`config.mk`:
```
export PLATFORM = ihp-sg13g2
export DESIGN_NAME = multicycle_ctrl_fsm
export DESIGN_NICKNAME = d
export VERILOG_FILES = /design/src/rtl/multicycle_ctrl_fsm.sv
export SDC_FILE = /design/constraint.sdc
export NUM_CORES = 1
export LEC_CHECK = 0
export ABC_CLOCK_PERIOD_IN_PS = 1500
export BUFFER_PORTS_ARGS = -buffer_cell sg13g2_buf_1
export CORE_ASPECT_RATIO = 1.1
export CORE_MARGIN = 20
export CORE_UTILIZATION = 48
export CTS_CLUSTER_SIZE = 6
export DETAILED_ROUTE_END_ITERATION = 8
export PLACE_DENSITY_LB_ADDON = 0.1
export RECOVER_POWER = 50
export SETUP_SLACK_MARGIN = 0.2
export SLEW_MARGIN = 20
export SYNTH_ARGS = -nofsm -noshare
export SYNTH_HDL_FRONTEND = slang
export SYNTH_SLANG_ARGS = --single-unit
```
`constraint.sdc`:
```
create_clock -name clk -period 1.5 [get_ports clk]
set_input_delay 0.15 -clock clk [delete_from_list [all_inputs] [get_ports clk]]
set_output_delay 0.15 -clock clk [all_outputs]
set_load 0.01 [all_outputs]
```
`src/rtl/multicycle_ctrl_fsm.sv`:
```
// Multi-cycle RV32 control sequencer.
// Walks each instruction through FETCH/DECODE/EXEC/MEM/WB, handshakes with
// memory via mem_ready, and parks in a sticky TRAP state on illegal opcodes
// or when memory fails to answer within MEM_TIMEOUT cycles.
module multicycle_ctrl_fsm #(
    parameter int MEM_TIMEOUT = 255,
    parameter int TIMEOUT_W   = 8,
    parameter int ENABLE_JAL  = 0
) (
    input  logic       clk,
    input  logic       rst_n,
    input  logic [6:0] opcode,
    input  logic [2:0] funct3,
    input  logic [6:0] funct7,
    input  logic       mem_ready,
    output logic       mem_req,
    output logic       mem_write,
    output logic       ir_write,
    output logic       pc_write,
    output logic [1:0] alu_op,
    output logic       alu_src,
    output logic       mem_to_reg,
    output logic       reg_write,
    output logic       branch,
    output logic       link,
    output logic [2:0] state,
    output logic       illegal,
    output logic       timeout
);

    typedef enum logic [2:0] {
        S_IDLE   = 3'd0,
        S_FETCH  = 3'd1,
        S_DECODE = 3'd2,
        S_EXEC   = 3'd3,
        S_MEM    = 3'd4,
        S_WB     = 3'd5,
        S_TRAP   = 3'd6
    } state_t;

    localparam logic [6:0] OP_R   = 7'b0110011;
    localparam logic [6:0] OP_I   = 7'b0010011;
    localparam logic [6:0] OP_LW  = 7'b0000011;
    localparam logic [6:0] OP_SW  = 7'b0100011;
    localparam logic [6:0] OP_BR  = 7'b1100011;
    localparam logic [6:0] OP_JAL = 7'b1101111;

    localparam bit                   TIMEOUT_EN  = (MEM_TIMEOUT != 0);
    localparam logic [TIMEOUT_W-1:0] TIMEOUT_VAL = TIMEOUT_W'(MEM_TIMEOUT);
    localparam bit                   JAL_EN      = (ENABLE_JAL != 0);

    state_t               state_reg, state_next;
    logic [6:0]           op_reg, op_next;
    logic [TIMEOUT_W-1:0] wait_reg, wait_next;
    logic                 illegal_reg, illegal_next;
    logic                 timeout_reg, timeout_next;
    logic                 opcode_legal;
    logic                 wait_expired;

    // funct fields are carried alongside the IR for the datapath only
    logic unused_funct;
    assign unused_funct = ^{funct3, funct7};

    // Opcode legality check used in DECODE
    always_comb begin
        opcode_legal = 1'b0;
        case (opcode)
            OP_R, OP_I, OP_LW, OP_SW, OP_BR: opcode_legal = 1'b1;
            OP_JAL:                          opcode_legal = JAL_EN;
            default:                         opcode_legal = 1'b0;
        endcase
    end

    // Memory wait has reached its limit (only meaningful while mem_ready is low)
    assign wait_expired = TIMEOUT_EN && (wait_reg == TIMEOUT_VAL);

    // State, latched opcode, wait counter and sticky trap flags
    always_ff @(posedge clk or negedge rst_n) begin
        if (!rst_n) begin
            state_reg   <= S_IDLE;
            op_reg      <= 7'd0;
            wait_reg    <= '0;
            illegal_reg <= 1'b0;
            timeout_reg <= 1'b0;
        end else begin
            state_reg   <= state_next;
            op_reg      <= op_next;
            wait_reg    <= wait_next;
            illegal_reg <= illegal_next;
            timeout_reg <= timeout_next;
        end
    end

    // Next-state and Moore output decode (FETCH strobes also qualify on mem_ready)
    always_comb begin
        state_next   = state_reg;
        op_next      = op_reg;
        wait_next    = wait_reg;
        illegal_next = illegal_reg;
        timeout_next = timeout_reg;
        mem_req      = 1'b0;
        mem_write    = 1'b0;
        ir_write     = 1'b0;
        pc_write     = 1'b0;
        alu_op       = 2'b00;
        alu_src      = 1'b0;
        mem_to_reg   = 1'b0;
        reg_write    = 1'b0;
        branch       = 1'b0;
        link         = 1'b0;

        case (state_reg)
            S_IDLE: begin
                state_next = S_FETCH;
            end
            S_FETCH: begin
                mem_req = 1'b1;
                if (mem_ready) begin
                    ir_write   = 1'b1;
                    pc_write   = 1'b1;
                    state_next = S_DECODE;
                end else if (wait_expired) begin
                    timeout_next = 1'b1;
                    state_next   = S_TRAP;
                end else begin
                    wait_next = wait_reg + TIMEOUT_W'(1);
                end
            end
            S_DECODE: begin
                op_next = opcode;
                if (opcode_legal) begin
                    state_next = S_EXEC;
                end else begin
                    illegal_next = 1'b1;
                    state_next   = S_TRAP;
                end
            end
            S_EXEC: begin
                case (op_reg)
                    OP_R: begin
                        alu_op     = 2'b10;
                        state_next = S_WB;
                    end
                    OP_I: begin
                        alu_op     = 2'b10;
                        alu_src    = 1'b1;
                        state_next = S_WB;
                    end
                    OP_LW, OP_SW: begin
                        alu_src    = 1'b1;
                        state_next = S_MEM;
                    end
                    OP_BR: begin
                        alu_op     = 2'b01;
                        branch     = 1'b1;
                        state_next = S_FETCH;
                    end
                    OP_JAL: begin
                        pc_write   = 1'b1;
                        state_next = S_WB;
                    end
                    default: begin
                        state_next = S_FETCH;
                    end
                endcase
            end
            S_MEM: begin
                mem_req   = 1'b1;
                mem_write = (op_reg == OP_SW);
                alu_src   = 1'b1;
                if (mem_ready) begin
                    state_next = (op_reg == OP_LW) ? S_WB : S_FETCH;
                end else if (wait_expired) begin
                    timeout_next = 1'b1;
                    state_next   = S_TRAP;
                end else begin
                    wait_next = wait_reg + TIMEOUT_W'(1);
                end
            end
            S_WB: begin
                reg_write  = 1'b1;
                mem_to_reg = (op_reg == OP_LW);
                link       = (op_reg == OP_JAL);
                state_next = S_FETCH;
            end
            S_TRAP: begin
                state_next = S_TRAP;
            end
            default: begin
                state_next = S_IDLE;
            end
        endcase

        // Every fresh memory phase starts counting from zero
        if ((state_next == S_FETCH || state_next == S_MEM) && (state_next != state_reg)) begin
            wait_next = '0;
        end
    end

    assign state   = state_reg;
    assign illegal = illegal_reg;
    assign timeout = timeout_reg;

endmodule
```
==> qor.yml, run 1 <==
drc: 0
ys_ff_latch: 20
antenna_found_initial: 0
intPower_uw: 1490
die_w_um: 106
synth.cell_area_um2: 2310
grt_max_degree: 9
area_growth_pct: 26.8
switching_share_pct: 31.9
grt_pass1_wl_um: 7860
slowest_stage: "dfrbpq_1"
path_buf_inv: 3
ir_drop_v: 0.00840
worstMarginPinSlew_ns: 0.241
maxSlewHeadroom_pct: 90.4
critPathLaunchType: "register"
rsz0062_at_grt: "true"
p_switching_uw: 697
pwr-share-seq_pct: 46.7
cp_max_fo: 7
numCtsBuffers: 5
synth_nets: 173
cp.required_ns: 1.58
taps: 0
clock_latency_ns: 0.19
antenna_cells: 0
fin_ws_ns: -0.0517
start_util_pct: 51.7
status: "finished with violations"
dp_hpwl_um: 4000
pre_cts_ws_ns: -0.0362
synth-main-ff-cell: "dfrbpq_1"
fp.coreArea_um2: 4470
p_comb_share_pct: 43.6
htreeDepth: 2
critPathTopFamily: "simple AND/OR/NAND/NOR gates"
power_uw: 2180
dp.cells: 210
path_class: "register to register"
io_buffers: 25
vias: 1408
cts-root-buf: "buf_2"
wl_um: 5130
fmax_mhz: 644
clk_pin_slew_ns: 0.07
cts_tree: "built"
worstPathArrival_ns: 1.63
drive_above_1_share_pct: 17.8
instances_no_fill: 230
track_usage_pct: 5.97
yosysWarnings: 1
die_h_um: 113
ys_seq_area_share_pct: 42.4
mostFrequentLayoutCells: "buf_1 (66), o21ai_1 (16), buf_2 (14), nor2_1 (13)"
num_rows: 18
first_global_vias: 1305
cellPowerDensity_nw_per_um2: 745
setup_violations: 6
synth.avg_cell_area_um2: 15.1
first_pass_iters: 4
min_path_type: "input port to register"
largest_register_ffs: 8
ctsLongestPathBuffers: 2
drv_fanout: 0
path_common_cell: "a21oi_2"
postSynthCellCount: 153
post-route-util_pct: 65.5
ant_nets: 0
final.period_utilization_pct: 103
worstPathCellList: "nand3_1, or2_1, or4_1, nand4_1, buf_1, o21ai_1, a21oi_2, buf_8, buf_1, a21oi_2, a21oi_2"
fin_skew_ns: 0.0138
finalCriticalPeriod_ns: 1.55
holdBufCountCts: 0
final_max_slew_viol_count: 0
synthDistinctLibCells: 32
power_leakage_uw: 0.110
clkPwrFrac_pct: 9.7
drtIter0Drc: 80
grt-ovfl-total: 0
place.gp.congestion: 0.472
cpPeakStageDelay_ns: 0.23
ios: 36
hold_violations: 0
wire_per_inst_um: 22.3
clock_sinks: 20
layout_commonest_cell: "buf_1"
cap_violations: 0
end_kind: "register"
viasPerCell: 6.12
violations: "setup timing"
die_area_um2: 12000
nNetsFinal: 249
## area by class of cell
type	count	area (um2)
timing repair buffer	73	562
clock buffer	8	67.1
fill	246	1540
multi-input combinational	117	1240
sequential	20	1000
inverter	12	67.1
## final timing paths
kind | start | end | slack (ns) | cells past startpoint
setup reg to reg | wait_reg[1]$_DFFE_PN0P_ | wait_reg[7]$_DFFE_PN0P_ | -0.05 | 11
hold reg to reg | illegal$_DFFE_PN0P_ | illegal$_DFFE_PN0P_ | 0.29 | 1
max in group asynchronous | rst_n | op_reg[3]$_DFFE_PN0P_ | 0.92 | 2
hold / removal | opcode[6] | op_reg[6]$_DFFE_PN0P_ | 0.14 | 2
setup / recovery | wait_reg[1]$_DFFE_PN0P_ | wait_reg[7]$_DFFE_PN0P_ | -0.05 | 11
min in group asynchronous | rst_n | state[0]$_DFF_PN0_ | 0.26 | 1
## cells by family (layout without fill, tap and decap cells)
| group | count (synthesis) | after routing | share of synthesized area, % |
|---|---|---|---|
| AOI/OAI and AO/OA | 28 | 28 | 12.5 |
| muxes | 7 | 7 | 5.49 |
| DFF | 20 | 20 | 42.4 |
| xor gates and xnor gates | 1 | 1 | 0.628 |
| and+or+nand+nor | 81 | 81 | 33.4 |
| buffers and inverters | 16 | 93 | 5.57 |
## routing by layer
| layer | GRT usage (%) | wire length, um | part of all wire (%) | up-vias |
|---|---|---|---|---|
| Metal4 | 0 | 228 | 4.4 | 3 |
| Metal5 | 0 | 21 | 0.41 | - |
| Metal2 | 16.1 | 2740 | 54 | 648 |
| Metal1 | - | - | - | 705 |
| Metal3 | 8.74 | 2130 | 42 | 52 |
## synthesized netlist by cell type (2+ instances only)
master	number	area, um2
dfrbpq_1	20	980
o21ai_1	16	145
nor2_1	14	102
inv_1	12	65.3
nand2_1	11	79.8
nand2b_1	9	81.6
nand3_1	8	72.6
nand4_1	8	87.1
mux2_1	7	127
a21oi_1	4	36.3
and2_1	4	36.3
nor3_1	4	36.3
or2_1	4	36.3
a21o_1	3	38.1
a221oi_1	3	43.5
and3_1	3	38.1
nor2b_1	3	27.2
buf_8	2	47.2
nand2_2	2	21.8
nor4_1	2	21.8
nor4_2	2	43.5
or3_1	2	25.4
## power by group through the flow
stage	Sequential (uW)	Clock, uW	Combinational (uW)
2_1_floorplan	1010	0	594
3_3_place_gp	1010	0	843
3_5_place_dp	1020	0	871
4_1_cts	1010	215	905
5_1_grt	1030	236	1040
6_report	1020	211	953
## worst reg2reg max path, stage delays in order (launching register included)
cell and delay (ns):
dfrbpq_1 0.23, nand3_1 0.13, or2_1 0.16, or4_1 0.23
nand4_1 0.08, buf_1 0.09, o21ai_1 0.09, a21oi_2 0.12
buf_8 0.10, buf_1 0.09, a21oi_2 0.07, a21oi_2 0.06
## through the flow
step           TNS [ns]  instance area (um2)  hold slack (ns)
4_1_cts          -0.130                 2830            0.133
3_3_place_gp          0                 2730            0.272
5_1_grt          -0.822                 2930            0.122
2_1_floorplan         0                 2320            0.247
3_5_place_dp    -0.0843                 2730            0.276
6_report         -0.161                 2930            0.145
## repair_timing
action / in CTS / in global routing
gates cloned: 0 / 0
pin swaps: 10 / 6
gates resized for setup: 3 / 15
setup buffers: 4 / 8
setup endpoints to repair: 10 / 16
hold endpoints to repair: 0 / 0
(Power assumes the default switching activity.)
==> inputs of run 2 (changes only) <==
--- a/config.mk
+++ b/config.mk
@@ -14,6 +14,7 @@
 export DETAILED_ROUTE_END_ITERATION = 8
 export PLACE_DENSITY_LB_ADDON = 0.1
 export RECOVER_POWER = 50
+export REMOVE_ABC_BUFFERS = 1
 export SETUP_SLACK_MARGIN = 0.2
 export SLEW_MARGIN = 20
 export SYNTH_ARGS = -nofsm -noshare
==> run 2 against run 1 <==
  * Utilization shrank 0.24 points
  * Sequential cell count did not move
  * The flow still finishes with violations (setup timing)
  * Sequential power barely moved
  * Non-clock buffer count is 1 higher
  * Power is 2.4% higher
  * Count of clock-buffer cells in the layout is 3 lower
==> qor.yml, run 2 (synthesis results as in run 1) <==
fp.coreArea_um2: 4470
htreeDepth: 2
post-route-util_pct: 65.3
pwr-share-seq_pct: 45.6
cp_max_fo: 5
wire_per_inst_um: 21.4
crit_path_end: "wait_reg[7]$_DFFE_PN0P_"
placed_area_um2: 2690
r2r-start: "wait_reg[2]$_DFFE_PN0P_"
antenna_cells: 0
rr_endpoint: "wait_reg[7]$_DFFE_PN0P_"
violations: "setup timing"
final_area_um2: 2920
path_class: "register to register"
ant_nets: 0
switching_share_pct: 31.4
tns_ns: -0.217
die_area_um2: 12000
fin_ws_ns: -0.0588
viasPerCell: 5.88
dp_hpwl_um: 3790
min_path_type: "input port to register"
die_w_um: 106
pre_cts_ws_ns: -0.0171
cp.required_ns: 1.58
ir_drop_v: 0.00716
end_kind: "register"
clkPwrFrac_pct: 7.8
clk_pin_slew_ns: 0.06
finalCriticalPeriod_ns: 1.56
clock_latency_ns: 0.19
drtIter0Drc: 97
taps: 0
r2r_slack_ns: -0.06
grt-ovfl-total: 0
area_growth_pct: 26.4
worstMarginPinSlew_ns: 0.240
multiInputGateArea_um2: 1230
hold_violations: 0
place.gp.congestion: 0.504
drv_fanout: 0
final_max_slew_viol_count: 0
rsz0062_at_grt: "true"
fmax_mhz: 642
drive_above_1_share_pct: 16.2
critPathLaunchType: "register"
reg2regPathDepth: 11
worstPathArrival_ns: 1.64
largest_register_ffs: 8
io_buffers: 25
first_global_vias: 1339
status: "finished with violations"
grt_max_degree: 9
final.period_utilization_pct: 104
fillers: 246
nNetsFinal: 250
clock_sinks: 20
fin_skew_ns: 0.00923
drc: 0
mostFrequentLayoutCells: "buf_1 (62), o21ai_1 (16), buf_2 (15), nor2_1 (14), dfrbpq_1 (13)"
p_switching_uw: 702
regArea_um2: 992
cap_violations: 0
setup_violations: 7
num_rows: 18
wl_um: 4890
start_util_pct: 51.7
antenna_found_initial: 0
cellPowerDensity_nw_per_um2: 766
p_comb_share_pct: 46.6
maxSlewHeadroom_pct: 90.4
first_pass_iters: 4
vias: 1340
numCtsBuffers: 5
track_usage_pct: 5.96
layout_commonest_cell: "buf_1"
ios: 36
cts-root-buf: "buf_2"
grt_pass1_wl_um: 7750
power_leakage_uw: 0.108
die_h_um: 113
holdBufCountCts: 0
power_uw: 2240
ctsLongestPathBuffers: 2
cts_tree: "built"
startpoint: "wait_reg[2]$_DFFE_PN0P_"
intPower_uw: 1540
[run 2: changes by cell type in the layout (fill, tap and decap cells not counted), sizes merged]
cell and change:
buf -2
[run 2: worst max-delay path: stages, from the launching register on]
cell      delay, ns
dfrbpq_2       0.22
nand4_1        0.12
nor4_2         0.16
o21ai_1        0.10
a221oi_1       0.23
buf_1          0.12
or3_2          0.09
a21oi_2        0.10
buf_1          0.10
buf_2          0.08
buf_1          0.08
a21oi_2        0.05
[run 2: worst min-delay path by stage]
stage,from,end,slack [ns],cells after the start
2_1_floorplan,rst_n,illegal$_DFFE_PN0P_,0.25,0
3_5_place_dp,timeout$_DFFE_PN0P_,timeout$_DFFE_PN0P_,0.28,1
5_1_grt,opcode[5],op_reg[5]$_DFFE_PN0P_,0.13,2
3_3_place_gp,timeout$_DFFE_PN0P_,timeout$_DFFE_PN0P_,0.28,1
4_1_cts,opcode[6],op_reg[6]$_DFFE_PN0P_,0.15,2
6_report,opcode[6],op_reg[6]$_DFFE_PN0P_,0.16,2
[run 2: per-layer routing]
layer | vias up | GRT usage [%] | routed length, um
Metal1 | 704 | - | -
Metal2 | 584 | 16.4 | 2720
Metal3 | 52 | 8.43 | 1930
Metal4 | 0 | 0 | 239
Metal5 | - | 0 | 0
[run 2: through the flow]
step | instances | hold slack, ns
finish | 228 | 0.155
global route | 228 | 0.134
CTS | 223 | 0.146
detailed placement | 206 | 0.276
global placement | 206 | 0.275
floorplan | 149 | 0.247
[run 2: what timing repair did]
action,in CTS,in global routing
gates resized for setup,6,16
endpoints found under the setup margin,9,15
setup buffers,12,5
pin swaps,6,5
hold endpoints to repair,0,0
[run 2: cell type report]
cell class | count | share of cell area [%]
multi-input combinational | 117 | 42.0
clock buffer | 5 | 1.55
inverter | 12 | 2.30
timing repair buffer | 74 | 20.1
sequential | 20 | 34.0
[run 2: power groups by stage]
| stage | sequential, uW | combinational, uW | clock, uW |
|---|---|---|---|
| 2_1_floorplan | 1020 | 483 | 0 |
| 3_3_place_gp | 1020 | 827 | 0 |
| 3_5_place_dp | 1030 | 850 | 0 |
| 4_1_cts | 1020 | 939 | 186 |
| 5_1_grt | 1030 | 1140 | 209 |
| 6_report | 1020 | 1040 | 175 |
==> inputs of run 3 (changes only) <==
--- a/config.mk
+++ b/config.mk
@@ -6,7 +6,7 @@
 export NUM_CORES = 1
 export LEC_CHECK = 0
 export ABC_CLOCK_PERIOD_IN_PS = 1500
-export BUFFER_PORTS_ARGS = -buffer_cell sg13g2_buf_1
+export BUFFER_PORTS_ARGS = -buffer_cell sg13g2_buf_2
 export CORE_ASPECT_RATIO = 1.1
 export CORE_MARGIN = 20
 export CORE_UTILIZATION = 48
@@ -16,7 +16,6 @@
 export RECOVER_POWER = 50
 export REMOVE_ABC_BUFFERS = 1
 export SETUP_SLACK_MARGIN = 0.2
-export SLEW_MARGIN = 20
 export SYNTH_ARGS = -nofsm -noshare
 export SYNTH_HDL_FRONTEND = slang
 export SYNTH_SLANG_ARGS = --single-unit
==> run 3 against run 2 <==
  * The flow still finishes with violations (setup timing)
  * Critical endpoint is now state[0]$_DFF_PN0_
  * Largest power group unchanged
  * First-iteration DRC count grew 5.2%
  * Final area increased by 1.6%
  * Clock power hardly changed
  * Highest routed layer unchanged
  * Sequential power barely moved
==> qor.yml, run 3 (synthesis results as in run 1) <==
grt_max_degree: 9
io_buffers: 25
ctsLongestPathBuffers: 2
nNetsFinal: 251
finalCriticalPeriod_ns: 1.57
rr_endpoint: "state[0]$_DFF_PN0_"
vias: 1367
final_max_slew_viol_count: 0
worstPathArrival_ns: 1.66
mostFrequentLayoutCells: "buf_1 (44), buf_2 (35), o21ai_1 (16), nor2_1 (13)"
instances_no_fill: 229
wl_um: 5070
status: "finished with violations"
antenna_found_initial: 0
cellPowerDensity_nw_per_um2: 757
layout_commonest_cell: "buf_1"
taps: 0
die_h_um: 113
hold_violations: 0
min_path_type: "input port to register"
track_usage_pct: 6.23
die_w_um: 106
numCtsBuffers: 5
clock_latency_ns: 0.20
drive_above_1_share_pct: 26.2
place.gp.congestion: 0.511
cts_tree: "built"
post-route-util_pct: 66.3
clk_pin_slew_ns: 0.06
fp.coreArea_um2: 4470
clock_sinks: 20
num_rows: 18
wire_per_inst_um: 22.1
drc: 0
dp_hpwl_um: 3770
r2r_slack_ns: -0.07
maxSlewHeadroom_pct: 90.2
violations: "setup timing"
drv_fanout: 0
setup_violations: 5
critPathLaunchType: "register"
area_growth_pct: 28.3
first_global_vias: 1349
crit_path_end: "state[0]$_DFF_PN0_"
cts-root-buf: "buf_2"
fin_ws_ns: -0.0678
ir_drop_v: 0.00850
holdBufCountCts: 0
cap_violations: 0
holdWs_ns: 0.150
pre_cts_ws_ns: 0.00543
fmax_mhz: 638
cp_max_fo: 3
final.period_utilization_pct: 105
largest_register_ffs: 8
start_util_pct: 51.7
ant_nets: 0
dp.cells: 204
drtIter0Drc: 102
reg2regPathDepth: 13
grt_pass1_wl_um: 8100
grt-ovfl-total: 0
end_kind: "register"
first_pass_iters: 4
rsz0062_at_grt: "true"
antenna_cells: 0
power_uw: 2250
power_leakage_uw: 0.106
r2r-start: "wait_reg[2]$_DFFE_PN0P_"
ios: 36
cp.required_ns: 1.60
path_class: "register to register"
worstMarginPinSlew_ns: 0.245
viasPerCell: 5.97
die_area_um2: 12000
fin_skew_ns: 0.00776
startpoint: "wait_reg[2]$_DFFE_PN0P_"
htreeDepth: 2
## run 3: worst min-delay path by stage
stage	from	to	slack, ns	cells past startpoint
after CTS	opcode[6]	op_reg[6]$_DFFE_PN0P_	0.14	2
after global routing	opcode[6]	op_reg[6]$_DFFE_PN0P_	0.13	2
final	opcode[4]	op_reg[4]$_DFFE_PN0P_	0.15	2
after detailed placement	illegal$_DFFE_PN0P_	illegal$_DFFE_PN0P_	0.28	1
after floorplan	rst_n	illegal$_DFFE_PN0P_	0.25	0
after global placement	timeout$_DFFE_PN0P_	timeout$_DFFE_PN0P_	0.28	1
## run 3: critical path: stages, from the launching register on
cell and delay [ns]:
dfrbpq_2 0.21, nand4_1 0.13, nor4_2 0.15, o21ai_1 0.11
a221oi_1 0.23, buf_1 0.13, buf_2 0.09, buf_2 0.07
buf_1 0.06, buf_1 0.06, buf_1 0.07, buf_1 0.07
buf_1 0.07, inv_1 0.03
## run 3: layer usage
metal	wire length [um]	up-vias	track usage, %
Metal5	0	-	0
Metal4	286	0	0
Metal3	1920	50	8.67
Metal2	2860	611	17.4
Metal1	-	706	-
## run 3: per-stage QoR
stage                     setup TNS, ns  instance area [um2]
final                            -0.160                 2970
after global routing              -1.01                 2970
after CTS                             0                 2850
after detailed placement              0                 2710
after global placement                0                 2710
after floorplan                       0                 2250
## run 3: final cells by class
| type | instances | area, um2 |
|---|---|---|
| Sequential cell | 20 | 994 |
| Timing Repair Buffer | 75 | 615 |
| Fill cell | 253 | 1510 |
| Inverter | 12 | 65.3 |
| Clock buffer | 5 | 45.4 |
| Multi-Input combinational cell | 117 | 1250 |
## run 3: repair_timing
action / 4_1_cts / 5_1_grt
resized for setup: 6 / 17
pin swaps: 12 / 9
setup buffers: 11 / 9
endpoints found under the setup margin: 8 / 14
## run 3: power by group
| group | switching (uW) | internal, uW |
|---|---|---|
| Clock | 110 | 66.3 |
| Sequential | 94.0 | 928 |
| Combinational | 510 | 537 |
